File: src/rtl/pc_unit.sv
// Registered program counter with STEP increment, load, and a LIFO return-address stack for call/ret.
// One prioritised command per cycle, 1-cycle latency, no backpressure; all outputs registered.
module pc_unit #(
  parameter int unsigned WIDTH       = 16,
  parameter int unsigned STEP        = 1,
  parameter bit          SATURATE    = 1'b0,
  parameter int unsigned STACK_DEPTH = 4
) (
  input  logic             clk,
  input  logic             rst_n,
  input  logic             clr,
  input  logic             ret,
  input  logic             call,
  input  logic             load,
  input  logic             inc,
  input  logic [WIDTH-1:0] din,
  output logic [WIDTH-1:0] pc,
  output logic             ovf,
  output logic             stk_empty,
  output logic             stk_full,
  output logic             stk_err
);

  localparam int unsigned     CW      = $clog2(STACK_DEPTH + 1);
  localparam logic [63:0]     STEP64  = 64'(STEP);
  localparam logic [WIDTH:0]  STEP_W  = STEP64[WIDTH:0];
  localparam logic [CW-1:0]   DEPTH_C = CW'(STACK_DEPTH);

  logic [WIDTH-1:0] stack [STACK_DEPTH];
  logic [CW-1:0]    cnt;
  logic [CW-1:0]    cnt_n;
  logic [WIDTH:0]   sum;
  logic             carry;
  logic [WIDTH-1:0] nxt;
  logic [WIDTH-1:0] top;
  logic [WIDTH-1:0] pc_n;
  logic             ovf_n;
  logic             err_n;
  logic             push;

  // Return address and inc target share one adder, so call and inc agree on wrap/clamp.
  always_comb begin
    sum   = {1'b0, pc} + STEP_W;
    carry = sum[WIDTH];
    nxt   = (SATURATE && carry) ? {WIDTH{1'b1}} : sum[WIDTH-1:0];
  end

  always_comb begin
    top = '0;
    for (int i = 0; i < STACK_DEPTH; i++) begin
      if (cnt == CW'(i + 1)) top = stack[i];
    end
  end

  always_comb begin
    pc_n  = pc;
    cnt_n = cnt;
    err_n = stk_err;
    ovf_n = 1'b0;
    push  = 1'b0;
    if (clr) begin
      pc_n  = '0;
      cnt_n = '0;
      err_n = 1'b0;
    end else if (ret) begin
      if (cnt != '0) begin
        pc_n  = top;
        cnt_n = cnt - CW'(1);
      end else begin
        err_n = 1'b1;
      end
    end else if (call) begin
      // Overflow is reported even when the push is rejected.
      ovf_n = carry;
      if (cnt != DEPTH_C) begin
        push  = 1'b1;
        pc_n  = din;
        cnt_n = cnt + CW'(1);
      end else begin
        err_n = 1'b1;
      end
    end else if (load) begin
      pc_n = din;
    end else if (inc) begin
      pc_n  = nxt;
      ovf_n = carry;
    end
  end

  always_ff @(posedge clk) begin
    for (int i = 0; i < STACK_DEPTH; i++) begin
      if (push && cnt == CW'(i)) stack[i] <= nxt;
    end
  end

  always_ff @(posedge clk or negedge rst_n) begin
    if (!rst_n) begin
      pc        <= '0;
      cnt       <= '0;
      ovf       <= 1'b0;
      stk_err   <= 1'b0;
      stk_empty <= 1'b1;
      stk_full  <= 1'b0;
    end else begin
      pc        <= pc_n;
      cnt       <= cnt_n;
      ovf       <= ovf_n;
      stk_err   <= err_n;
      stk_empty <= (cnt_n == '0);
      stk_full  <= (cnt_n == DEPTH_C);
    end
  end

endmodule

File: config.mk
export PLATFORM = ihp-sg13g2
export DESIGN_NAME = pc_unit
export DESIGN_NICKNAME = d
export VERILOG_FILES = /design/src/rtl/pc_unit.sv
export SDC_FILE = /design/constraint.sdc
export NUM_CORES = 1
export LEC_CHECK = 0
export BUFFER_PORTS_ARGS = -buffer_cell sg13g2_buf_2
export CAP_MARGIN = 20
export CORE_MARGIN = 25
export CORE_UTILIZATION = 25
export CTS_BUF_LIST = sg13g2_buf_4 sg13g2_buf_8
export CTS_CLUSTER_SIZE = 4
export DETAILED_ROUTE_END_ITERATION = 7
export HOLD_SLACK_MARGIN = 0.12
export PLACE_DENSITY = 0.38
export SYNTH_ARGS = -nofsm -noshare
export SYNTH_HDL_FRONTEND = slang
export SYNTH_SLANG_ARGS = --single-unit
File: constraint.sdc
create_clock -name clk -period 1.45 [get_ports clk]
set_clock_uncertainty 0.05 [all_clocks]
set_input_delay 0.145 -clock clk [delete_from_list [all_inputs] [get_ports clk]]
set_output_delay 0.145 -clock clk [all_outputs]
set_load 0.05 [all_outputs]
* Word-level counts from Yosys, hierarchy flattened *
Memory sizes are Yosys's and may differ from the RTL's.
Index checks and enable logic that the tools add are counted.

word-level totals
  bits in registers = 23
  RAM bits = 64
  bits of input ports = 23
  output and inout bits = 20
  word-level logic and storage cells = 81
  memories kept = 1

operators by class
  $add $sub $neg = 3
  eq/ne operators = 10
  mux-type cells = 47
  reductions and logical operators = 14

memory list
  memory  depth  width  read ports  clocked after memory_dff  write ports  RTL line  source
  stack   4      16     4           0                         1            29        logic [WIDTH-1:0] stack [STACK_DEPTH];

operators with widths
  kind                     number
  $mux W16                 14
  $reduce_or A16 Y1        3
  $mux W1                  25
  $add A16 B1 Y17 const B  1
  $mux W3                  5
  $ne A3 B3 Y1 const B     3
  $eq A3 B2 Y1 const B     2
  $eq A3 B3 Y1 const B     2
  $logic_not A3 Y1         2
  $mux W2                  3
  $reduce_and A3 Y1        2
  $reduce_bool A3 Y1       2
  $reduce_bool A5 Y1       1
  $logic_and A1 B1 Y1      4
  $ne A4 B3 Y1 const B     1
  $add A3 B1 Y3 const B    1
  $eq A3 B1 Y1 const B     1
  $ne A3 B2 Y1 const B     1
  $sub A3 B1 Y3 const B    1

* Logic depth before layout (Yosys ltp) *
Gate-level depths: netlist of the first run.

  depth after elaboration = 12
  mapped depth = 9
  mapped depth without buffers = 5

* Worst setup path after synthesis of the first run *
No wires, ideal clock.

  path type = register to register
  start = reg pc[0]
  end = mem stack[0][15]
  library setup time = 0.129 ns
  arrival = 1.326 ns
  slack = -0.055 ns
  stages on the path, launching flop included = 9
  period minus slack after synthesis = 1.505 ns
  cells stage by stage = dfrbpq_1 buf_8 nand3_1 buf_4 nor4_2 buf_8 nand4_1 xor2_1 o21ai_1

between the ends
  longest elaborated chain between the ends = 4

ends and longest elaborated chain
  item                             RTL line  source
  start, declared                  17        output logic [WIDTH-1:0] pc,
  start signal, assigned           105       pc <= pc_n;
  $add A16 B1 Y17 *                43        sum = {1'b0, pc} + STEP_W;
  $mux W16 (no line) (2 in a row)  -
  $mux W16 (no line) *             -
  end, declared                    29

Mark *: on every way between the ends. The rest lies on a longest branch, timed or not.

* Worst setup path in the final report of the first run *
  start = reg pc[5]
  end = mem stack[3][15]

The elaborated chain is that of the path after synthesis.

==> results of run 1 <==
## kinds of logic after synthesis
kind of cell              synth area share (%)
and+or+nand+nor                           21.4
AOI/OAI and AO/OA                         17.2
DFF                                       49.8
buffers and inverters                     5.89
xor gates and xnor gates                  2.71
muxes                                     2.97
other                                   0.0848
## layout make-up
cell class	instances	area, um2
timing repair buffer	150	1340
clock inverter	9	49.0
fill	2290	23000
sequential	87	4270
multi-input combinational	393	3800
clock buffer	17	401
inverter	14	76.2
tie	64	464
## timing repair
action / CTS / global route
hold endpoints to repair: 6 / 0
pin swaps: 1 / 5
setup endpoints to repair: 13 / 26
hold buffers: 5 / 0
gates resized for setup: 2 / 6
setup buffers: 2 / 4
## how the worst max path moves through the flow
| stage | startpoint | end | slack [ns] | depth (start not counted) |
|---|---|---|---|---|
| finish | pc[5]$_DFFE_PN0P_ | stack[3][15]$_DFFE_PP_ | 0.13 | 7 |
| global route | pc[5]$_DFFE_PN0P_ | stack[3][15]$_DFFE_PP_ | 0.003 | 7 |
| CTS | cnt[1]$_DFF_PN0_ | pc[2]$_DFFE_PN0P_ | 0.04 | 7 |
| detailed placement | pc[0]$_DFFE_PN0P_ | stack[3][15]$_DFFE_PP_ | -0.04 | 5 |
| global placement | pc[0]$_DFFE_PN0P_ | stack[0][15]$_DFFE_PP_ | -0.04 | 5 |
| floorplan | pc[1]$_DFFE_PN0P_ | stack[0][15]$_DFFE_PP_ | 0.004 | 7 |
## per-layer routing
metal	track usage (%)	up-vias	wire length (um)	share of wire, %
Metal5	0	-	0	0
Metal4	0	0	495	2.4
Metal3	8.21	70	9440	45
Metal2	12.8	2016	10900	52
Metal1	-	2269	-	-
## cell usage after synthesis, drive strengths merged (4+ instances only)
cell type  number  area, um2
o21ai          87        789
or2             6       54.4
and2            8       72.6
xnor2          10        145
inv            14       76.2
nand2          84        610
mux2           14        254
or3             4       50.8
nand3b          4       50.8
nand4          13        142
nand3          24        218
nor3           10       90.7
nor2           31        229
nor2b           8       72.6
a21oi          29        269
xor2            6       87.1
a21o            6       76.2
nand2b          7       63.5
a221oi          6       87.1
dfrbpq         87       4260
a22oi          23        250
nor4            6       87.1
and3            5       63.5
buf            48        428
## flip-flops by register name, indices dropped and copies added, names as in the netlist
name	flops
cnt	3
ovf	1
pc	16
stk_err	1
stack	64
stk_empty	1
stk_full	1
## layout by cell type (no fill, tap or decap)
master	instances
xor2_1	6
nand2_1	84
nand4_1	13
nor3_1	10
and2_1	8
a21o_1	6
buf_4	7
dfrbpq_1	84
a21oi_1	28
dlygate4sd3_1	5
nor2b_1	6
or4_1	1
dfrbpq_2	3
tiehi	64
a22oi_1	23
o21ai_1	87
and3_1	5
a21oi_2	1
or2_1	6
or3_1	4
inv_1	23
nand3b_1	4
xnor2_1	10
and4_1	1
a221oi_1	6
nor4_1	4
nand3_1	24
nor2b_2	2
nor4_2	2
buf_8	20
buf_1	74
nor2_1	29
nand2b_1	7
nor2_2	2
buf_2	61
mux2_1	14
## power groups by stage
| stage | registers (W) | logic (W) | clock network, W |
|---|---|---|---|
| after global routing | 0.00363 | 0.000659 | 0.00168 |
| after floorplan | 0.00368 | 0.000309 | 0 |
| after detailed placement | 0.00365 | 0.000576 | 0 |
| after global placement | 0.00365 | 0.000576 | 0 |
| final | 0.00361 | 0.000585 | 0.00154 |
| after CTS | 0.00361 | 0.000588 | 0.00159 |
## tightest hold or removal path, cell delays in order
cell and delay, ns:
buf_2 0.06, nand2_1 0.03, o21ai_1 0.05, nand2_1 0.05, nand3_1 0.06
## per-stage QoR
step	utilization, %	hold WS, ns
after floorplan	-	0.192
after global placement	29.2	0.222
after detailed placement	29.2	0.226
after CTS	30.9	0.132
after global routing	31.1	0.135
final	31.1	0.147
==> run summary, run 1 <==
Status = complete, but fails checks
Failing checks = fanout limit
Worst path top cell family by delay = simple AND/OR/NAND/NOR gates
Worst Hold Endpoint = pc[4]$_DFFE_PN0P_
Gp weighted congestion = 0.508
Crit path max-delay cell type = dfrbpq_1
Initial Utilization = 25.6%
Number of routed nets with antenna violations = 0
CP bufs+invs = 2
Post-DP Area = 9780 um2
PortBufs = 42
Num CTS Buffers = 17
Internal Power = 0.00462 W
Wire length per cell = 28.4 um
Relative slew slack = 86.7%
Fin area = 10400 um2
Placed Cells incl. Taps = 697
Combinational share of power = 10.2%
Final Hold Viols = 0
Fin. max-slew vios = 0
Max-fanout violation count = 1
Final worst-path cycle share = 90.9%
All-Layer GR Usage = 5.13%
LEAKAGE = 1470 nW
Worst slew pin tran = 0.333 ns
Setup violations, final = 0
Setup crit end kind = register
Syn_area_per_cell = 15.8 um2
Crit-path cells = nand4_1 > nor4_2 > buf_2 > nand4_1 > xor2_1 > buf_2 > a21oi_1
Site Rows = 48
Critical path class = register to register
PnR worst setup slack = 0.132 ns
Final nets = 750
H-tree depth = 4
Ratio of cells with drive above 1 in the final layout = 13.4%
Final wirelength = 20.8 mm
R2r endpoint = stack[3][15]$_DFFE_PP_
DR DRC count = 0
R2r startpoint = pc[5]$_DFFE_PN0P_
CTS sink cnt = 87
Ys Warns = 1
Pre-CTS WS = -0.0366 ns
Sw frac = 19.5%
Startpoint types = register
Clock root buffer = buf_8
CP Max Fanout = 7
CP max stage delay = 0.23 ns
Fraction of power consumed by the clock network = 26.9%
CTS clock-pin slew for the worst setup and hold paths = 0.03 ns
Sequential share of the synthesized area = 49.8%
Max_cap viols = 0
Via/cell ratio = 5.93
Dpl hpwl = 16.7 mm
Sum Neg Setup Slack = 0 ns
Top_reg_cell synth = dfrbpq_1
First-pass GRT wire length = 31.4 mm
Synth Instances = 543
Syn-to-layout area delta = 21.5%
R2r setup slk = 0.13 ns
Pwr per Cell Area = 552 nW/um2
Largest net degree at the start of global routing = 17
Tapcell Cnt = 0
TritonCTS clock tree = built
Core area = 33400 um2
Switching pwr = 0.00112 W
Hold WC Path Type = primary input to register
Hold path depth = 5
Synth cell types = 33
Worst path required time = 1.50 ns
First-pass DRT Iterations = 4
Netlist Area Pre-Place = 8560 um2
DR iter-0 viols = 203
Die span in x = 235 um
Initial antenna violation count = 0
Tmin final = 1.32 ns
Min-delay src = din[4]
RSZ-0062 raised after global routing = no
Die ar. = 55300 um2
Skew-Pair Late Insertion Delay = 0.24 ns
Crit path DAT = 1.37 ns
Vert. Die Dim = 235 um
# diodes = 0
# IOs = 43
Grt ovf = 0
PnR Total Power = 0.00574 W
Fin cells = 734
Flop pwr share = 63.0%
Vias post-DR = 4355
CTS max path bufs = 2
Worst-case vdd ir drop = 8.90 mV
R2R depth = 7
Register bit total from synthesis = 87
Fmax = 0.759 GHz
Vias in the first global route = 4457
No activity file was read; power rests on OpenSTA's default activity.
==> run 2: changes to the inputs <==
--- a/config.mk
+++ b/config.mk
@@ -7,13 +7,15 @@
 export LEC_CHECK = 0
 export BUFFER_PORTS_ARGS = -buffer_cell sg13g2_buf_2
 export CAP_MARGIN = 20
+export CELL_PAD_IN_SITES_DETAIL_PLACEMENT = 0
+export CELL_PAD_IN_SITES_GLOBAL_PLACEMENT = 1
+export CORE_ASPECT_RATIO = 1.1
 export CORE_MARGIN = 25
 export CORE_UTILIZATION = 25
-export CTS_BUF_LIST = sg13g2_buf_4 sg13g2_buf_8
 export CTS_CLUSTER_SIZE = 4
 export DETAILED_ROUTE_END_ITERATION = 7
 export HOLD_SLACK_MARGIN = 0.12
-export PLACE_DENSITY = 0.38
+export PLACE_DENSITY = 0.46
 export SYNTH_ARGS = -nofsm -noshare
 export SYNTH_HDL_FRONTEND = slang
 export SYNTH_SLANG_ARGS = --single-unit
==> run 2 against run 1 <==
The flow still finishes with violations (fanout limit). Sequential power about the same. Largest cell class unchanged. Clock-buffer cell count unchanged. Combinational power up 6.5%. Total power rose by 17%. Cell area rose by 6.1%. Non-clock buffer count is 17 higher. Sequential cell count is the same. Cell count increased by 2.3%. Critical path depth rose by 3. Critical endpoint is now pc[8]$_DFFE_PN0P_. Wire length up 5.0%.
==> run summary, run 2 (synthesized netlist as in run 1, its figures left out) <==
All-Layer GR Usage = 5.50% (was 5.13%)
CTS max path bufs = 2 (unchanged)
CTS sink cnt = 87 (unchanged)
Clock root buffer = buf_8 (unchanged)
Metal2 Routed Length = 11.4 mm (was 10.9 mm)
Metal4 WL = 330 um (was 495 um)
Worst path top cell family by delay = buffers and inverters (was simple AND/OR/NAND/NOR gates)
Layout Utilization = 33.3% (was 31.1%)
PortBufs = 42 (unchanged)
Setup crit end kind = register (unchanged)
Setup violations, final = 0 (unchanged)
Crit-path cells = dlygate4sd3_1 > buf_2 > buf_1 > nand3b_1 > a21o_1 > buf_2 > buf_2 > o21ai_1 > nand4_1 > a22oi_1 (was nand4_1 > nor4_2 > buf_2 > nand4_1 > xor2_1 > buf_2 > a21oi_1)
Uppermost layer routed = Metal4 (unchanged)
Worst slew pin tran = 0.394 ns (was 0.333 ns)
RSZ-0062 raised after global routing = no (unchanged)
Core area = 33200 um2 (was 33400 um2)
Leading cell type in the layout, fill and taps excluded = o21ai_1 (unchanged)
H-tree depth = 4 (unchanged)
CP max stage delay = 0.35 ns (was 0.23 ns)
R2r endpoint = stack[0][15]$_DFFE_PP_ (was stack[3][15]$_DFFE_PP_)
Post-DP Area = 9890 um2 (was 9780 um2)
Failing checks = fanout limit (unchanged)
Most frequent cells in the layout = o21ai_1, dfrbpq_1, nand2_1 (was o21ai_1, nand2_1, dfrbpq_1)
Pwr per Cell Area = 608 nW/um2 (was 552 nW/um2)
Regs by FF count = stack: 64 flops, pc: 16 flops, cnt: 3 flops (unchanged)
Initial Utilization = 25.8% (was 25.6%)
Sum Neg Setup Slack = 0 ns (unchanged)
DR DRC count = 0 (unchanged)
Hold WC Path Type = primary input to register (unchanged)
Hold path depth = 5 (unchanged)
Tmin final = 1.39 ns (was 1.32 ns)
Die ar. = 55300 um2 (about the same)
Vert. Die Dim = 244 um (was 235 um)
Crit-path most repeated cell = buf_2
Relative slew slack = 84.3% (was 86.7%)
Initial antenna violation count = 0 (unchanged)
Most flop-heavy register = stack (unchanged)
CP Max Fanout = 7 (unchanged)
Worst path required time = 1.56 ns (was 1.50 ns)
LEAKAGE = 1430 nW (was 1470 nW)
Metal3 Wirelength = 10.2 mm (was 9.44 mm)
DR iter-0 viols = 202 (was 203)
Worst Hold Endpoint = pc[3]$_DFFE_PN0P_ (was pc[4]$_DFFE_PN0P_)
First-pass DRT Iterations = 4 (unchanged)
Crit path DAT = 1.50 ns (was 1.37 ns)
Syn-to-layout area delta = 28.9% (was 21.5%)
Wire length per cell = 29.1 um (was 28.4 um)
Largest net degree at the start of global routing = 17 (unchanged)
TritonCTS clock tree = built (unchanged)
Startpoint types = primary input (was register)
Die span in x = 226 um (was 235 um)
Max-fanout violation count = 1 (unchanged)
First-pass GRT wire length = 33.4 mm (was 31.4 mm)
Fin area = 11000 um2 (was 10400 um2)
Skew-Pair Late Insertion Delay = 0.30 ns (was 0.24 ns)
PnR worst setup slack = 0.0629 ns (was 0.132 ns)
Status = complete, but fails checks (unchanged)
Fin. max-slew vios = 0 (unchanged)
Critical path class = primary input to register (was register to register)
# IOs = 43 (unchanged)
Vias post-DR = 4396 (was 4355)
Final wirelength = 21.9 mm (was 20.8 mm)
Via/cell ratio = 5.85 (was 5.93)
Max_cap viols = 0 (unchanged)
Min-delay src = din[3] (was din[4])
Vias in the first global route = 4634 (was 4457)
Gp weighted congestion = 0.522 (was 0.508)
Ratio of cells with drive above 1 in the final layout = 13.3% (was 13.4%)
Tapcell Cnt = 0 (unchanged)
Final worst-path cycle share = 95.7% (was 90.9%)
Final Hold Viols = 0 (unchanged)
Fmax = 0.721 GHz (was 0.759 GHz)
CTS clock-pin slew for the worst setup and hold paths = 0.03 ns (about the same)
CP bufs+invs = 5 (was 2)
WHS = 0.146 ns (was 0.147 ns)
Dpl hpwl = 17.6 mm (was 16.7 mm)
Pre-CTS WS = -0.0226 ns (was -0.0366 ns)
Number of routed nets with antenna violations = 0 (unchanged)
Largest register FFs = 64 (unchanged)
Grt ovf = 0 (unchanged)
R2r setup slk = 0.10 ns (was 0.13 ns)
R2r startpoint = pc[0]$_DFFE_PN0P_ (was pc[5]$_DFFE_PN0P_)
Crit path max-delay cell type = dlygate4sd3_1 (was dfrbpq_1)
R2R depth = 8 (was 7)
Num CTS Buffers = 17 (unchanged)
Final nets = 767 (was 750)
Site Rows = 50 (was 48)
# diodes = 0 (unchanged)
# fillers = 2241 (was 2290)
Worst-case vdd ir drop = 10.3 mV (was 8.90 mV)
run 2: final cells by class:
class	instances	area, um2	share of cell area [%]
Inverter	14	76.2	0.690
Sequential cell	87	4260	38.6
Clock buffer	17	749	6.79
Tie cell	64	464	4.21
Multi-Input combinational cell	393	3800	34.4
Timing Repair Buffer	167	1640	14.8
Clock inverter	9	49.0	0.444
run 2: stage by stage:
step,cells,power [W]
final,751,0.00672
after CTS,747,0.00678
after global routing,751,0.00697
after global placement,704,0.00423
after detailed placement,704,0.00424
after floorplan,606,0.00399
run 2: per-layer routing:
layer	track usage (%)	vias up
Metal2	13.4	2019
Metal3	9.02	69
Metal4	0.0562	0
Metal1	-	2308
Metal5	0	-
run 2: how the worst max path moves through the flow:
stage | slack (ns) | start | to | cells past startpoint
after floorplan | 0.004 | pc[1]$_DFFE_PN0P_ | stack[0][15]$_DFFE_PP_ | 7
after global placement | -0.05 | pc[0]$_DFFE_PN0P_ | stack[3][13]$_DFFE_PP_ | 6
after detailed placement | -0.02 | pc[0]$_DFFE_PN0P_ | stack[0][12]$_DFFE_PP_ | 6
after CTS | 0.005 | pc[0]$_DFFE_PN0P_ | stack[3][9]$_DFFE_PP_ | 5
after global routing | 0.0002 | call | pc[2]$_DFFE_PN0P_ | 9
final | 0.06 | call | pc[8]$_DFFE_PN0P_ | 10
run 2: worst min-delay path, cell delays in order:
cell and delay, ns:
buf_2 0.06, inv_1 0.04, a21oi_1 0.07, a22oi_1 0.07, o21ai_1 0.07
run 2: timing repair:
item | 4_1_cts | 5_1_grt
resized for setup | 0 | 3
setup buffers | 4 | 4
hold endpoints to repair | 14 | 0
endpoints found under the setup margin | 7 | 28
pin swaps | 3 | 3
hold buffers | 13 | 0
run 2: report_power, final:
| group | switching, W | internal (W) |
|---|---|---|
| Clock | 0.000807 | 0.00167 |
| Combinational | 0.000383 | 0.000239 |
| Sequential | 0.0000810 | 0.00354 |
==> run 3: changes to the inputs <==
--- a/config.mk
+++ b/config.mk
@@ -15,7 +15,7 @@
 export CTS_CLUSTER_SIZE = 4
 export DETAILED_ROUTE_END_ITERATION = 7
 export HOLD_SLACK_MARGIN = 0.12
-export PLACE_DENSITY = 0.46
+export PLACE_DENSITY_LB_ADDON = 0.1
 export SYNTH_ARGS = -nofsm -noshare
 export SYNTH_HDL_FRONTEND = slang
 export SYNTH_SLANG_ARGS = --single-unit
==> run 3 against run 2 <==
The run still ends with fanout limit unresolved. Register-to-register slack got worse by 0.04 ns. Non-clock buffer count increased by 8. Total power increased by 0.96%. Sequential cell count unchanged. Die area unchanged. Critical path depth decreased by 2. Clock power increased by 3%. Global-route usage about the same. Maximum frequency about the same. Critical path type is now register to register. Critical endpoint is now stack[0][15]$_DFFE_PP_. Largest power group unchanged.
==> run summary, run 3 (synthesized netlist as in run 1, its figures left out) <==
Status = complete, but fails checks (unchanged)
Failing checks = fanout limit (unchanged)
Metal4 WL = 180 um (was 330 um)
RSZ-0062 raised after global routing = yes (was no)
Die span in x = 226 um (unchanged)
Crit path DAT = 1.51 ns (was 1.50 ns)
Uppermost layer routed = Metal4 (unchanged)
Final Hold Viols = 0 (unchanged)
First-pass GRT wire length = 33.7 mm (was 33.4 mm)
Setup crit end kind = register (unchanged)
Regs by FF count = stack: 64 flops, pc: 16 flops, cnt: 3 flops (unchanged)
CTS clock-pin slew for the worst setup and hold paths = 0.03 ns (about the same)
TritonCTS clock tree = built (unchanged)
DR DRC count = 0 (unchanged)
Initial Utilization = 25.8% (unchanged)
Worst-case vdd ir drop = 12.3 mV (was 10.3 mV)
CTS sink cnt = 87 (unchanged)
Max-fanout violation count = 1 (unchanged)
Largest net degree at the start of global routing = 17 (unchanged)
Pwr per Cell Area = 611 nW/um2 (was 608 nW/um2)
Skew-Pair Late Insertion Delay = 0.30 ns (about the same)
Critical path class = register to register (was primary input to register)
# IOs = 43 (unchanged)
Vert. Die Dim = 244 um (unchanged)
Vias in the first global route = 4694 (was 4634)
R2r startpoint = pc[0]$_DFFE_PN0P_ (unchanged)
Ratio of cells with drive above 1 in the final layout = 12.7% (was 13.3%)
Metal3 Wirelength = 10.4 mm (was 10.2 mm)
First-pass DRT Iterations = 4 (unchanged)
Number of routed nets with antenna violations = 0 (unchanged)
DR iter-0 viols = 202 (unchanged)
Worst slew pin tran = 0.323 ns (was 0.394 ns)
# diodes = 0 (unchanged)
Tmin final = 1.39 ns (about the same)
Via/cell ratio = 5.79 (was 5.85)
Max_cap viols = 0 (unchanged)
Initial antenna violation count = 0 (unchanged)
H-tree depth = 4 (unchanged)
Gp weighted congestion = 0.514 (was 0.522)
Fmax = 0.721 GHz (about the same)
Most flop-heavy register = stack (unchanged)
Fin. max-slew vios = 0 (unchanged)
Startpoint types = register (was primary input)
Final nets = 775 (was 767)
Syn-to-layout area delta = 29.7% (was 28.9%)
Core area = 33200 um2 (unchanged)
Num CTS Buffers = 17 (unchanged)
Largest register FFs = 64 (unchanged)
LEAKAGE = 1430 nW (about the same)
Final worst-path cycle share = 95.7% (about the same)
Final wirelength = 22.1 mm (was 21.9 mm)
Setup violations, final = 0 (unchanged)
Dpl hpwl = 17.7 mm (was 17.6 mm)
Layout Utilization = 33.4% (was 33.3%)
PortBufs = 42 (unchanged)
Worst path required time = 1.57 ns (was 1.56 ns)
Metal2 Routed Length = 11.5 mm (was 11.4 mm)
Tapcell Cnt = 0 (unchanged)
Site Rows = 50 (unchanged)
# fillers = 2232 (was 2241)
CP Launch Point = pc[0]$_DFFE_PN0P_ (was call)
CP Max Fanout = 7 (unchanged)
All-Layer GR Usage = 5.52% (was 5.50%)
Relative slew slack = 87.1% (was 84.3%)
Leading cell type in the layout, fill and taps excluded = buf_1 (was o21ai_1)
Die ar. = 55300 um2 (unchanged)
PnR Total Power = 0.00678 W (was 0.00672 W)
Min-delay src = load (was din[3])
Grt ovf = 0 (unchanged)
Wire length per cell = 28.8 um (was 29.1 um)
Clock root buffer = buf_8 (unchanged)
Most frequent cells in the layout = buf_1, o21ai_1, dfrbpq_1 (was o21ai_1, dfrbpq_1, nand2_1)
Hold WC Path Type = primary input to register (unchanged)
Vias post-DR = 4427 (was 4396)
CTS max path bufs = 2 (unchanged)
-- run 3: cell types whose count changed in the layout (fill, tap and decap cells not counted), moves of 2 or more --
| cell | before | now |
|---|---|---|
| dfrbpq_2 | 1 | 3 |
| buf_1 | 79 | 99 |
| dfrbpq_1 | 86 | 84 |
| buf_8 | 11 | 9 |
| buf_2 | 60 | 57 |
-- run 3: final timing paths --
kind	to	slack, ns	depth (start not counted)
worst max-delay path	stack[0][15]$_DFFE_PP_	0.06	8
worst min-delay path	ovf$_DFF_PN0_	0.13	4
worst max register to register	stack[0][15]$_DFFE_PP_	0.06	8
worst min register to register	stack[1][13]$_DFFE_PP_	0.23	2
max in group asynchronous	pc[12]$_DFFE_PN0P_	0.64	3
min in group asynchronous	pc[5]$_DFFE_PN0P_	0.41	2
-- run 3: critical path, cell delays in order, from the launching register on --
cell and delay (ns):
dfrbpq_2 0.20, nand3_1 0.12, buf_1 0.11, nor4_2 0.16, buf_4 0.15, nand4_1 0.13
xor2_1 0.13, buf_2 0.12, o21ai_1 0.09
-- run 3: stage by stage --
step | setup slack (ns) | instance area [um2] | instances | hold slack (ns) | setup TNS (ns)
floorplan | 0.00379 | 9020 | 606 | 0.192 | 0
global placement | -0.00444 | 9910 | 710 | 0.224 | -0.00715
detailed placement | 0.0143 | 9910 | 710 | 0.226 | 0
CTS | 0.00193 | 11000 | 755 | 0.122 | 0
global route | -0.0241 | 11100 | 765 | 0.140 | -0.112
finish | 0.0623 | 11100 | 765 | 0.134 | 0
-- run 3: final cells by class --
class | count | area (um2) | area share (%)
clock inverter | 9 | 49.0 | 0.441
timing repair buffer | 175 | 1650 | 14.9
clock buffer | 23 | 793 | 7.14
tie | 64 | 464 | 4.18
multi-input combinational | 393 | 3800 | 34.2
sequential | 87 | 4270 | 38.4
inverter | 14 | 76.2 | 0.686
-- run 3: routing by layer --
metal,vias to the layer above,global-route usage [%]
Metal5,-,0
Metal4,0,0
Metal3,45,9.25
Metal2,2050,13.3
Metal1,2332,-
-- run 3: report_power, final --
part	internal (W)	switching, W	total [W]
Sequential	0.00354	0.0000841	0.00362
Combinational	0.000231	0.000384	0.000615
Clock	0.00172	0.000828	0.00255
-- run 3: what timing repair did --
item                                    4_1_cts  5_1_grt
endpoints found under the setup margin        0       45
hold buffers                                 13        0
setup buffers                                 0       10
resized for setup                             0       10
hold endpoints to repair                     15        0
